===== config.mk =====
export PLATFORM = asap7
export DESIGN_NAME = branch_ex
export DESIGN_NICKNAME = d
export VERILOG_FILES = /design/src/rtl/branch_ex.sv
export SDC_FILE = /design/constraint.sdc
export NUM_CORES = 1
export LEC_CHECK = 0
export CAP_MARGIN = 25
export CORE_ASPECT_RATIO = 0.6
export CORE_MARGIN = 1.2
export CORE_UTILIZATION = 69
export CORNER = TC
export CTS_CLUSTER_SIZE = 10
export DETAILED_ROUTE_END_ITERATION = 16
export DONT_BUFFER_PORTS = 1
export GPL_TIMING_DRIVEN = 0
export HOLD_SLACK_MARGIN = 10.0
export PLACE_DENSITY_LB_ADDON = 0.15
export SLEW_MARGIN = 20
export SYNTH_ARGS = -nofsm -noshare
export SYNTH_HDL_FRONTEND = slang
export SYNTH_SLANG_ARGS = --single-unit
export TNS_END_PERCENT = 10

===== constraint.sdc =====
# times in ps, capacitances in fF
create_clock -name clk -period 1050 [get_ports clk]
set_clock_uncertainty 20 [all_clocks]
set_input_delay 157.5 -clock clk [delete_from_list [all_inputs] [get_ports clk]]
set_output_delay 157.5 -clock clk [all_outputs]
set_load 2 [all_outputs]

===== src/rtl/branch_ex.sv =====
// Branch execute stage: resolves branches/jumps, issues a registered redirect and
// link write-back, squashes shadow instructions for a fixed window, counts branches.
module branch_ex #(
    parameter int unsigned FLUSH_CYCLES = 2,
    parameter int unsigned CNT_W        = 32
) (
    input  logic             clk,
    input  logic             rst,
    input  logic             stall,
    input  logic             is_nop_in,
    input  logic             is_jmp_in,
    input  logic             is_imm_type_in,
    input  logic             zero_ext_in,
    input  logic [1:0]       op_in,
    input  logic [4:0]       rd_in,
    input  logic [19:0]      imm_in,
    input  logic [31:0]      pc_in,
    input  logic [31:0]      rs1_data_in,
    input  logic [31:0]      rs2_data_in,
    output logic             redirect_valid,
    output logic [31:0]      redirect_pc,
    output logic             flush,
    output logic             wb_valid,
    output logic [4:0]       wb_rd,
    output logic [31:0]      wb_data,
    output logic [CNT_W-1:0] branch_count,
    output logic [CNT_W-1:0] taken_count
);

    localparam int unsigned SQ_W = 4;

    typedef enum logic {IDLE = 1'b0, FLUSH = 1'b1} state_t;

    state_t            state, state_nxt;
    logic [SQ_W-1:0]   sq_cnt, sq_cnt_nxt;
    logic              redirect_valid_nxt, wb_valid_nxt;
    logic [31:0]       redirect_pc_nxt, wb_data_nxt;
    logic [4:0]        wb_rd_nxt;
    logic [CNT_W-1:0]  branch_count_nxt, taken_count_nxt;

    logic        eval;
    logic        taken;
    logic        lt;
    logic [31:0] offset;
    logic [31:0] pc_rel;
    logic [31:0] target;

    // Datapath: target and condition evaluation.
    always_comb begin
        offset = {{10{imm_in[19]}}, imm_in, 2'b00};
        pc_rel = pc_in + offset;
        lt     = zero_ext_in ? (rs1_data_in < rs2_data_in)
                             : ($signed(rs1_data_in) < $signed(rs2_data_in));
        taken  = 1'b0;
        target = pc_rel;
        if (is_jmp_in) begin
            taken  = 1'b1;
            target = (is_imm_type_in ? pc_rel : rs1_data_in) & 32'hFFFF_FFFC;
        end else begin
            unique case (op_in)
                2'b00:   taken = (rs1_data_in == rs2_data_in);
                2'b01:   taken = (rs1_data_in != rs2_data_in);
                2'b10:   taken = lt;
                default: taken = ~lt;
            endcase
        end
        eval = ~stall && (state == IDLE) && ~is_nop_in;
    end

    // Next-state and registered-output logic; stall holds everything.
    always_comb begin
        state_nxt          = state;
        sq_cnt_nxt         = sq_cnt;
        redirect_valid_nxt = redirect_valid;
        redirect_pc_nxt    = redirect_pc;
        wb_valid_nxt       = wb_valid;
        wb_rd_nxt          = wb_rd;
        wb_data_nxt        = wb_data;
        branch_count_nxt   = branch_count;
        taken_count_nxt    = taken_count;
        if (!stall) begin
            redirect_valid_nxt = 1'b0;
            wb_valid_nxt       = 1'b0;
            unique case (state)
                IDLE: begin
                    if (eval) begin
                        branch_count_nxt = branch_count + CNT_W'(1);
                        if (taken) begin
                            taken_count_nxt    = taken_count + CNT_W'(1);
                            redirect_valid_nxt = 1'b1;
                            redirect_pc_nxt    = target;
                            state_nxt          = FLUSH;
                            sq_cnt_nxt         = SQ_W'(FLUSH_CYCLES);
                        end
                        if (is_jmp_in && (rd_in != 5'd0)) begin
                            wb_valid_nxt = 1'b1;
                            wb_rd_nxt    = rd_in;
                            wb_data_nxt  = pc_in + 32'd4;
                        end
                    end
                end
                default: begin
                    sq_cnt_nxt = sq_cnt - SQ_W'(1);
                    if (sq_cnt == SQ_W'(1)) begin
                        state_nxt = IDLE;
                    end
                end
            endcase
        end
    end

    always_ff @(posedge clk or posedge rst) begin
        if (rst) begin
            state          <= IDLE;
            sq_cnt         <= '0;
            redirect_valid <= 1'b0;
            redirect_pc    <= '0;
            wb_valid       <= 1'b0;
            wb_rd          <= '0;
            wb_data        <= '0;
            branch_count   <= '0;
            taken_count    <= '0;
        end else begin
            state          <= state_nxt;
            sq_cnt         <= sq_cnt_nxt;
            redirect_valid <= redirect_valid_nxt;
            redirect_pc    <= redirect_pc_nxt;
            wb_valid       <= wb_valid_nxt;
            wb_rd          <= wb_rd_nxt;
            wb_data        <= wb_data_nxt;
            branch_count   <= branch_count_nxt;
            taken_count    <= taken_count_nxt;
        end
    end

    assign flush = (state == FLUSH);

endmodule


==> results.txt, run 1 <==
- The flow ran to the end, and the final reports show no timing, DRC or antenna violations.
- Die Span X: 21.2 um
- Root buffer cell: BUFx4
* Average detailed-routed wire length per instance: 2.62 um
- After technology mapping, the gate count stands at 1081.
- Mean Syn Cell Area: 0.136 um^2
- In this run, synthesis produced a sequential element count of 140.
- Number of hold-slack violations in the final timing report: 0
* Setup Buffers After CTS: 0
* Routability-driven placement congestion ratio: 0.593
* Via count of the first global-routing pass: 9660
* Most numerous cell types in the synthesized netlist: 186 x INVx1, 140 x DFFASRHQNx1, 109 x XNOR2x2
- Reg clk slew, reported paths: 16 ps
- Across all hold checks on the routed design, the worst slack comes to 37.3 ps.
- Once the floorplan was initialized, standard cells occupied 70.7% of the core.
- Power density normalized to cell area: 4000 nW/um^2
- Iter 0 DRT Violations: 310
- Static timing analysis puts the maximum clock frequency at 1.53 GHz.
* Fraction of the yosys area taken by sequential cells: 36.2%
- Among cell families on the critical path, the largest total delay comes from simple AND/OR/NAND/NOR gates.
- Setup repair after global routing left no endpoint under its margin.
- Clock tree from TritonCTS: done
- Area of the die: 291 um^2
- After clock tree synthesis, the repair step resized 0 gates.
- Once placement finished, the instance area stood at 156 um^2.
* Arrival time of the worst setup path: 700 ps
- The first global-routing pass estimated 5280 um of wire.
- Among all flip-flop cells after synthesis, the most frequent one is DFFASRHQNx1.
* Combined global-route utilization of all metal layers: 14.3%
* Kind of launch point of the worst setup path: register
- By area the synthesized netlist is led by DFFASRHQNx1 36%, XNOR2x2 12%, INVx1 5.5%, XOR2x2 5.0%, OA21x2 4.7%.
- Clock sink count: 140
* Number of different library cells in the post-synthesis netlist: 39
- Clock latency on the worst-skew pair: 86 ps
- The final layout contains routed wiring with a total length of 3510 um.
- Via total after detailed routing: 10700
* Grt ovf: 0
* Final setup violation count: 0
* CP cell instances: OR3x1 > OR5x1 > OR5x1 > OR5x1 > OR5x1 > OR4x1 > OR3x1 > OR5x1 > BUFx2 > OR3x1 > XNOR2x2
- Among all stages on the critical path, the largest delay is contributed by DFFASRHQNx1.
- Remaining routing DRC violations: 0
- The tool flagged a number of max-cap violations equal to 0.
* Worst Max-Slew Pin Slew: 82.4 ps
- Worst-case headroom to the max-slew limit: 74.2%
- Final critical path time including I/O delays and setup: 655 ps
- H-tree lvl count: 4
* Diode count: 0
* Critical path buffers and inverters: 1
- The number of clock buffers added by TritonCTS is 17.
* WP data required: 1096 ps
* Fraction of final layout cells sized beyond drive strength 1: 35.0%
- Row generation in the floorplan step produced 41 rows.
- Hold buffers post-CTS: 0
* Share of the cycle needed by the critical path after routing: 62.4%
* Area fraction of the dominant cell type after synthesis: 36.2%
- Number of port buffers: 0
- Among the stages of the critical path, the cell type that occurs most often is OR5x1.
- Post-synth ARST share: 100%
* Top-Level Pins: 266
* Final cell area excluding filler cells: 162 um^2
* Net count, final: 1373
- Capturing element type of the critical path: register
- Entering global routing, the biggest net connects 48 pins.
- The critical path is of the register to register type.
* Clock Tree Buf Depth: 2
- Tot Pwr: 648 uW
* Layout overhead on the synthesized area: 10.3%
* Total half-perimeter wirelength after legalization and detailed placement: 2830 um
* Detail Route Antenna Nets: 0
- Of all nets on the critical path, the largest fanout is 7.
- In the final timing run, aggregate negative setup slack is 0 ps.
- The pre-antenna-repair detailed-routing pass consisted of 4 iterations.
- Type of the tightest min-delay check: register to register
- Warnings, synthesis: 1
- After synthesis the cells add up to 147 um^2.
- Via/cell ratio: 7.99
* Cell with the most instances after synthesis: INVx1
- The die is 13.7 um tall.
- Synth area leader: DFFASRHQNx1
- Number of slew-limit violations in the final report: 0
- In this design, the stage delay of the slowest critical-path cell is 74 ps.
* Layout fillers: 1033
- After floorplanning, the core was sized to cover 207 um^2.
* Leakage power: 110 nW
* Worst VDD drop: 1.74 mV
[final cells by class]
cell class	count	area, um^2	area share, %
Buffer	45	3.28	2.03
Clock buffer	22	4.30	2.66
Clock inverter	10	1.15	0.712
Inverter	186	8.18	5.05
Multi-Input combinational cell	709	82.2	50.8
Sequential cell	140	53.1	32.8
Tap cell	82	2.39	1.48
Tie cell	140	6.12	3.78
Timing Repair Buffer	3	1.20	0.739
[cells by family after synthesis]
| group | count (synthesis) | share of synthesized area, % |
|---|---|---|
| compound gates | 222 | 17.5 |
| xor+xnor | 157 | 17.2 |
| fa+ha+maj | 17 | 1.57 |
| buf+inv | 231 | 7.78 |
| flops | 140 | 36.2 |
| other cells | 1 | 0.0298 |
| simple gates | 313 | 19.7 |
[metrics by stage]
step | utilization (%) | std cells | setup slack (ps)
floorplan | - | 1220 | 384
global placement | 74.8 | 1302 | 363
detailed placement | 75.4 | 1305 | 357
CTS | 78.0 | 1337 | 401
global route | 78.0 | 1337 | 386
finish | 78.0 | 1337 | 395
[sequential cells by signal (all words and copies together), names as in the netlist]
signal          cells
wb_valid            1
wb_rd               5
redirect_valid      1
branch_count       32
redirect_pc        32
flush               1
sq_cnt              4
taken_count        32
wb_data            32
[path summary, 6_finish.rpt]
path | endpoint | from | slack [ps] | cells past startpoint
worst max-delay path | branch_count[30]$_DFFE_PP0P_ | branch_count[0]$_DFFE_PP0P_ | 395 | 11
worst min-delay path | redirect_valid$_DFFE_PP0N_ | redirect_valid$_DFFE_PP0N_ | 37 | 1
worst max register to register | branch_count[30]$_DFFE_PP0P_ | branch_count[0]$_DFFE_PP0P_ | 395 | 11
worst min register to register | redirect_valid$_DFFE_PP0N_ | redirect_valid$_DFFE_PP0N_ | 37 | 1
max in group asynchronous | redirect_pc[21]$_DFFE_PP0P_ | rst | 850 | 3
min in group asynchronous | branch_count[17]$_DFFE_PP0P_ | rst | 42 | 1
[metal layers]
metal / wire length (um) / track usage (%) / vias up / part of all wire [%]
M2: 1120 / 31.8 / 5696 / 32
M7: 0 / 0 / - / 0
M1: - / - / 3745 / -
M6: 6 / 0.209 / 0 / 0.17
M3: 1500 / 25.6 / 1042 / 43
M4: 690 / 9.51 / 199 / 20
M5: 185 / 4.12 / 4 / 5.3
[cells in the final DEF (no fill, tap or decap), types with 44 or more instances in the layout]
master,n
XNOR2x2,109
OA21x2,68
XOR2x2,46
DFFASRHQNx1,140
TIEHIx1,140
BUFx2,45
INVx1,185
OR3x1,44
AND2x2,66
NAND2x1,59
AO21x1,56
[power breakdown]
group	leakage [nW]	internal, mW	switching [mW]	total [mW]
combinational	78.0	0.109	0.123	0.233
clock	7.50	0.0890	0.0687	0.158
sequential	24.9	0.220	0.0372	0.257
Note: power is estimated with default switching activity, not from simulation.
==> run 2: changes to the inputs <==
CORE_UTILIZATION = 64   (was 69)
clock period = 650 ps   (was 1050 ps; I/O delays follow)
==> results.txt, run 2 (synthesized netlist as in run 1, its figures left out) <==
* Routability-driven placement congestion ratio: 0.600 (was 0.593)
* Layout fillers: 1142 (was 1033)
- The sequential share of power is 39.6% (was 39.7%).
- The number of cells on the worst reg-to-reg path was 11 (unchanged).
- Clock latency on the worst-skew pair: 88 ps (was 86 ps)
- Top-Level Pins: 266 (unchanged)
- The max-cap check violation count was 0 (unchanged).
- Combined global-route utilization of all metal layers: 13.8% (was 14.3%)
- Die Span X: 21.9 um (was 21.2 um)
- Setup CP Type: register to register (unchanged)
- The HPWL after detailed placement was 2870 um (was 2830 um).
- The critical path's largest stage delay is 70 ps (was 74 ps).
- Net switching power: 374 uW (was 229 uW)
- Clock Tree Buf Depth: 2 (unchanged)
* Remaining routing DRC violations: 0 (unchanged)
- The power share of the combinational group was 36.7% (was 35.9%).
- Share of the cycle needed by the critical path after routing: 97.5% (was 62.4%)
- First-pass GRT wire length: 5310 um (was 5280 um)
- The CTS clock-pin slew for the worst setup and hold paths came to 16 ps (about the same).
- Most common cell after layout, fill and taps aside: INVx1 (unchanged)
* Worst VDD drop: 3.10 mV (was 1.74 mV)
- Capturing element type of the critical path: register (unchanged)
* Fraction of final layout cells sized beyond drive strength 1: 36.3% (was 35.0%)
- The area growth from synthesis to layout is 11.5% (was 10.3%).
- The fraction of power spent switching nets was 35.7% (was 35.4%).
- Result of the run: complete, no violations (unchanged)
* Largest net degree at the start of global routing: 50 (was 48)
- The max-slew headroom at the worst pin came to 64.3% (was 74.2%).
- The core occupancy in the finished layout was 74.0% (was 78.0%).
- Net count, final: 1400 (was 1373)
- Startpoint of the most critical register-to-register path: branch_count[0]$_DFFE_PP0P_ (unchanged)
* Grt ovf: 0 (unchanged)
- Most used cells in the layout excluding fill and tap cells: 185 x INVx1, 140 x DFFASRHQNx1, 140 x TIEHIx1 (unchanged)
- The highest achievable clock rate came to 1.58 GHz (was 1.53 GHz).
* Power density normalized to cell area: 6400 nW/um^2 (was 4000 nW/um^2)
- The remaining number of nets flagged by the antenna check after routing is 0 (unchanged).
- The area of placed instances is 156 um^2 (about the same).
- TritonCTS buffer count: 17 (unchanged)
- The count of buffers inserted at the top-level ports was 0 (unchanged).
* Final WL: 3570 um (was 3510 um)
* Leakage power: 112 nW (was 110 nW)
- The final-report hold violation count is 0 (unchanged).
- Final setup violation count: 0 (unchanged)
- The worst hold path cell count came to 3 (was 1).
* WP data required: 697 ps (was 1096 ps)
- The class of the worst hold path was primary input to register (was register to register).
* Register-to-Register Setup Slack: 16 ps (was 395 ps)
- The wire length per cell is 2.61 um (was 2.62 um).
- Critical path fanouts, max: 7 (unchanged)
- Arrival time of the worst setup path: 681 ps (was 700 ps)
- The number of cells in the finished layout apart from fillers came to 1366 (was 1337).
* Number of slew-limit violations in the final report: 0 (unchanged)
* Iter 0 DRT Violations: 214 (was 310)
- The design internal power is 673 uW (was 418 uW).
- Via/cell ratio: 7.78 (was 7.99)
- Smallest hold slack: 14.0 ps (was 37.3 ps)
- Hold path startpoint: rs1_data_in[20] (was redirect_valid$_DFFE_PP0N_)
- Setup slack of the critical path after layout: 15.9 ps (was 395 ps)
- The cell repeated most along the worst path was OR5x1 (unchanged).
- The total of cells resized after clock tree synthesis was 0 (unchanged).
- # placed instances: 1307 (was 1305)
- Setup_tns: 0 ps (unchanged)
- The minimum period implied by the final worst setup slack is 634 ps (was 655 ps).
- Worst Max-Slew Pin Slew: 114 ps (was 82.4 ps)
* Clock sink count: 140 (unchanged)
- Slowest library cell on the worst path: DFFASRHQNx1 (unchanged)
- The master cell of the clock root buffer was BUFx4 (unchanged).
- Via count of the first global-routing pass: 9451 (was 9660)
* H-tree lvl count: 4 (unchanged)
- The antenna diode instance count is 0 (unchanged).
* Setup WS pre-CTS: 5.90 ps (was 357 ps)
- The overall power is 1.05 mW (was 648 uW).
* Endpoint, Worst Hold: redirect_pc[20]$_DFFE_PP0P_ (was redirect_valid$_DFFE_PP0N_)
- Die height: 14.1 um (was 13.7 um)
* Via total after detailed routing: 10600 (was 10700)
- RSZ-0062 raised after global routing: false (unchanged)
* Number of detailed-routing iterations run before antenna repair: 4 (unchanged)
- CP cell instances: OR3x1 > OR5x1 > OR5x1 > OR5x1 > OR5x1 > OR4x1 > OR3x1 > OR5x1 > BUFx2 > OR3x1 > XNOR2x2 (unchanged)
- The core region area was 221 um^2 (was 207 um^2).
- The total die area came to 310 um^2 (was 291 um^2).
* Clock power share: 23.7% (was 24.3%)
* Critical register-to-register path endpoint: branch_count[27]$_DFFE_PP0P_ (was branch_count[30]$_DFFE_PP0P_)
- Effective utilization at floorplan: 66.4% (was 70.7%)
- Clock tree from TritonCTS: done (unchanged)
- The number of standard-cell rows in the floorplan came to 42 (was 41).
* Final cell area excluding filler cells: 164 um^2 (was 162 um^2)
- Kind of launch point of the worst setup path: register (unchanged)
## run 2: final cells by class
type / instances / area (um^2) / area share (%)
buffer: 45 / 3.28 / 2.00
clock buffer: 21 / 4.02 / 2.46
clock inverter: 11 / 1.21 / 0.740
inverter: 186 / 8.18 / 5.00
multi-input combinational: 709 / 82.2 / 50.2
sequential: 140 / 53.1 / 32.4
tap: 84 / 2.45 / 1.50
tie: 140 / 6.12 / 3.74
timing repair buffer: 30 / 3.11 / 1.90
## run 2: power by group through the flow
stage / Clock, mW / Sequential, mW / Combinational, mW
3_5_place_dp: 0 / 0.419 / 0.375
5_1_grt: 0.257 / 0.419 / 0.402
2_1_floorplan: 0 / 0.413 / 0.333
3_3_place_gp: 0 / 0.420 / 0.369
6_report: 0.248 / 0.414 / 0.385
4_1_cts: 0.249 / 0.414 / 0.378
## run 2: worst max-delay path by stage
stage | startpoint | to | slack, ps
2_1_floorplan | branch_count[0]$_DFFE_PP0P_ | branch_count[28]$_DFFE_PP0P_ | 34
3_3_place_gp | branch_count[0]$_DFFE_PP0P_ | branch_count[28]$_DFFE_PP0P_ | 7
3_5_place_dp | branch_count[0]$_DFFE_PP0P_ | branch_count[28]$_DFFE_PP0P_ | 6
4_1_cts | branch_count[0]$_DFFE_PP0P_ | branch_count[27]$_DFFE_PP0P_ | 5
5_1_grt | branch_count[0]$_DFFE_PP0P_ | branch_count[30]$_DFFE_PP0P_ | 1
6_report | branch_count[0]$_DFFE_PP0P_ | branch_count[27]$_DFFE_PP0P_ | 16
## run 2: timing repair
| item | CTS | global route |
|---|---|---|
| hold buffers | 15 | 8 |
| hold endpoints to repair | 45 | 8 |
| setup buffers | 0 | 4 |
| endpoints found under the setup margin | 0 | 4 |
## run 2: critical path: cells and delay by family (launching register included)
kind                      cells  cell delay (ps)
and+or+nand+nor               9              462
buffers and inverters         1               30
DFF                           1               70
xor gates and xnor gates      1               29
## run 2: layer usage
layer	vias up	routed length [um]	GRT usage, %
M1	3798	-	-
M2	5656	1200	31.4
M3	982	1450	23.4
M4	187	672	8.37
M5	0	251	5.39
M6	0	0	0
M7	-	0	0
==> run 3: changes to the inputs <==
MAX_ROUTING_LAYER = M5   (was default)
==> results.txt, run 3 (synthesized netlist as in run 1, its figures left out) <==
- The data arrival time of the critical path was 679 ps (was 681 ps).
- The master cell of the clock root buffer was BUFx4 (unchanged).
- The startpoint of the most critical setup path is branch_count[0]$_DFFE_PP0P_ (unchanged).
- The number of standard-cell rows in the floorplan came to 42 (unchanged).
- Via total after detailed routing: 10700 (was 10600)
- Effective utilization at floorplan: 66.4% (unchanged)
* Largest incremental delay on the critical path: 69 ps (was 70 ps)
* Via count of the first global-routing pass: 9486 (was 9451)
- The type of destination of the critical path was a register (unchanged).
* Crit path top cell by count: OR5x1 (unchanged)
* Critical path fanouts, max: 7 (unchanged)
* Leakage power: 112 nW (unchanged)
- Combined global-route utilization of all metal layers: 18.0% (was 13.8%)
* First-pass GRT wire length: 5320 um (was 5310 um)
- Startpoint of the most critical register-to-register path: branch_count[0]$_DFFE_PP0P_ (unchanged)
- Setup_tns: 0 ps (unchanged)
- Clock tree from TritonCTS: done (unchanged)
* CP cell instances: OR3x1 > OR5x1 > OR5x1 > OR5x1 > OR5x1 > OR4x1 > OR3x1 > OR5x1 > BUFx2 > OR3x1 > XNOR2x2 (unchanged)
- Die height: 14.1 um (unchanged)
- The number of pins with negative max-slew slack in the final report came to 0 (unchanged).
- Critical path buffers and inverters: 1 (unchanged)
* Iter 0 DRT Violations: 217 (was 214)
- The setup-violating endpoint count in the final report came to 0 (unchanged).
* Result of the run: complete, no violations (unchanged)
- The HPWL after detailed placement is 2870 um (unchanged).
* Clock sink count: 140 (unchanged)
- Dominant delay contributor by cell family on the critical path: simple AND/OR/NAND/NOR gates (unchanged)
* Maximum operating frequency: 1.58 GHz (about the same)
- The depth of the CTS H-tree came to 4 (unchanged).
* Instance area after placement: 156 um^2 (unchanged)
- Number of hold-slack violations in the final timing report: 0 (unchanged)
* Via/cell ratio: 7.81 (was 7.78)
- Hold path startpoint: stall (was rs1_data_in[20])
* Average detailed-routed wire length per instance: 2.62 um (was 2.61 um)
- Fraction of final layout cells sized beyond drive strength 1: 36.3% (unchanged)
- The remaining number of nets flagged by the antenna check after routing is 0 (unchanged).
- Grt ovf: 0 (unchanged)
- The max-slew headroom at the worst pin came to 63.3% (was 64.3%).
* WP data required: 696 ps (was 697 ps)
- Final WL: 3580 um (was 3570 um)
- Top-Level Pins: 266 (unchanged)
* Area of the die: 310 um^2 (unchanged)
- The maximum number of buffers from clock root to sink came to 2 (unchanged).
- The slowest cell on the critical path is DFFASRHQNx1 (unchanged).
- The max-cap check violation count is 0 (unchanged).
- The kind of start point of the critical path was a register (unchanged).
- The count of nets after finishing came to 1400 (unchanged).
- The power density normalized to cell area came to 6400 nW/um^2 (about the same).
- The antenna diode instance count was 0 (unchanged).
- The class of the worst hold path is primary input to register (unchanged).
- Layout overhead on the synthesized area: 11.5% (unchanged)
* Number of port buffers: 0 (unchanged)
- Layout fillers: 1142 (unchanged)
- Number of detailed-routing iterations run before antenna repair: 4 (unchanged)
- Die Span X: 21.9 um (unchanged)
- The number of remaining DRC errors is 0 (unchanged).
- Worst Max-Slew Pin Slew: 118 ps (was 114 ps)
- Final critical path time including I/O delays and setup: 633 ps (was 634 ps)
- Share of the cycle needed by the critical path after routing: 97.4% (was 97.5%)
- The kind of critical path was register to register (unchanged).
- Most common cell after layout, fill and taps aside: INVx1 (unchanged)
* Clock latency on the worst-skew pair: 87 ps (was 88 ps)
* Reg clk slew, reported paths: 16 ps (about the same)
- The total of cells resized after clock tree synthesis was 0 (unchanged).
- Worst VDD drop: 3.10 mV (about the same)
* Most used cells in the layout excluding fill and tap cells: 185 x INVx1, 140 x DFFASRHQNx1, 140 x TIEHIx1 (unchanged)
- RSZ-0062 raised after global routing: false (unchanged)
* Largest net degree at the start of global routing: 50 (unchanged)
- The weighted congestion reported at the end of routability-driven placement came to 0.650 (was 0.600).
* Core Footprint: 221 um^2 (unchanged)
- The number of buffers created by CTS was 17 (unchanged).
- Final cell area excluding filler cells: 164 um^2 (unchanged)
[run 3: worst register-to-register path: cells and delay by family, from the launching register on]
| family | cells | stage delay (ps) |
|---|---|---|
| xor gates and xnor gates | 1 | 30 |
| and+or+nand+nor | 9 | 465 |
| DFF | 1 | 69 |
| buffers and inverters | 1 | 31 |
[run 3: layout make-up]
cell class / instances / area [um^2] / share of cell area (%)
Buffer: 45 / 3.28 / 2.00
Multi-Input combinational cell: 709 / 82.2 / 50.2
Timing Repair Buffer: 30 / 3.11 / 1.90
Sequential cell: 140 / 53.1 / 32.4
Tie cell: 140 / 6.12 / 3.74
Inverter: 186 / 8.18 / 5.00
Tap cell: 84 / 2.45 / 1.50
Clock inverter: 11 / 1.21 / 0.740
Clock buffer: 21 / 4.02 / 2.46
[run 3: metrics by stage]
| step | hold slack (ps) | setup slack [ps] | util, % | cells | total power, mW |
|---|---|---|---|---|---|
| 2_1_floorplan | 35.2 | 34.2 | - | 1220 | 0.746 |
| 3_3_place_gp | 37.1 | 7.24 | 70.2 | 1304 | 0.789 |
| 3_5_place_dp | 38.4 | 5.84 | 70.7 | 1307 | 0.794 |
| 4_1_cts | 10.4 | 4.68 | 73.6 | 1355 | 1.04 |
| 5_1_grt | 10.2 | 2.47 | 74.0 | 1366 | 1.08 |
| 6_report | 14.8 | 16.6 | 74.0 | 1366 | 1.05 |
[run 3: what timing repair did]
action,in CTS,in global routing
setup endpoints to repair,0,4
hold buffers,16,7
endpoints found under the hold margin,46,7
setup buffers,0,4
[run 3: layer usage]
metal | track usage, % | wire [um] | vias up
M1 | - | - | 3798
M2 | 31.7 | 1230 | 5701
M3 | 23.7 | 1460 | 966
M4 | 7.97 | 648 | 207
M5 | 5.05 | 245 | 0
M6 | - | 0 | 0
M7 | - | 0 | -
[run 3: final timing paths]
kind / endpoint / slack, ps / cells past startpoint
max: branch_count[30]$_DFFE_PP0P_ / 17 / 11
min: sq_cnt[0]$_DFFE_PP0P_ / 15 / 3
max reg2reg: branch_count[30]$_DFFE_PP0P_ / 17 / 11
min reg2reg: wb_data[4]$_DFFE_PP0P_ / 38 / 1
max in group asynchronous: taken_count[12]$_DFFE_PP0P_ / 494 / 5
min in group asynchronous: wb_rd[1]$_DFFE_PP0P_ / 16 / 3
[run 3: report_power, final]
part	internal, mW	total, mW	switching (mW)
clock	0.136	0.248	0.112
sequential	0.356	0.414	0.0587
combinational	0.182	0.384	0.202
total	0.673	1.05	0.373
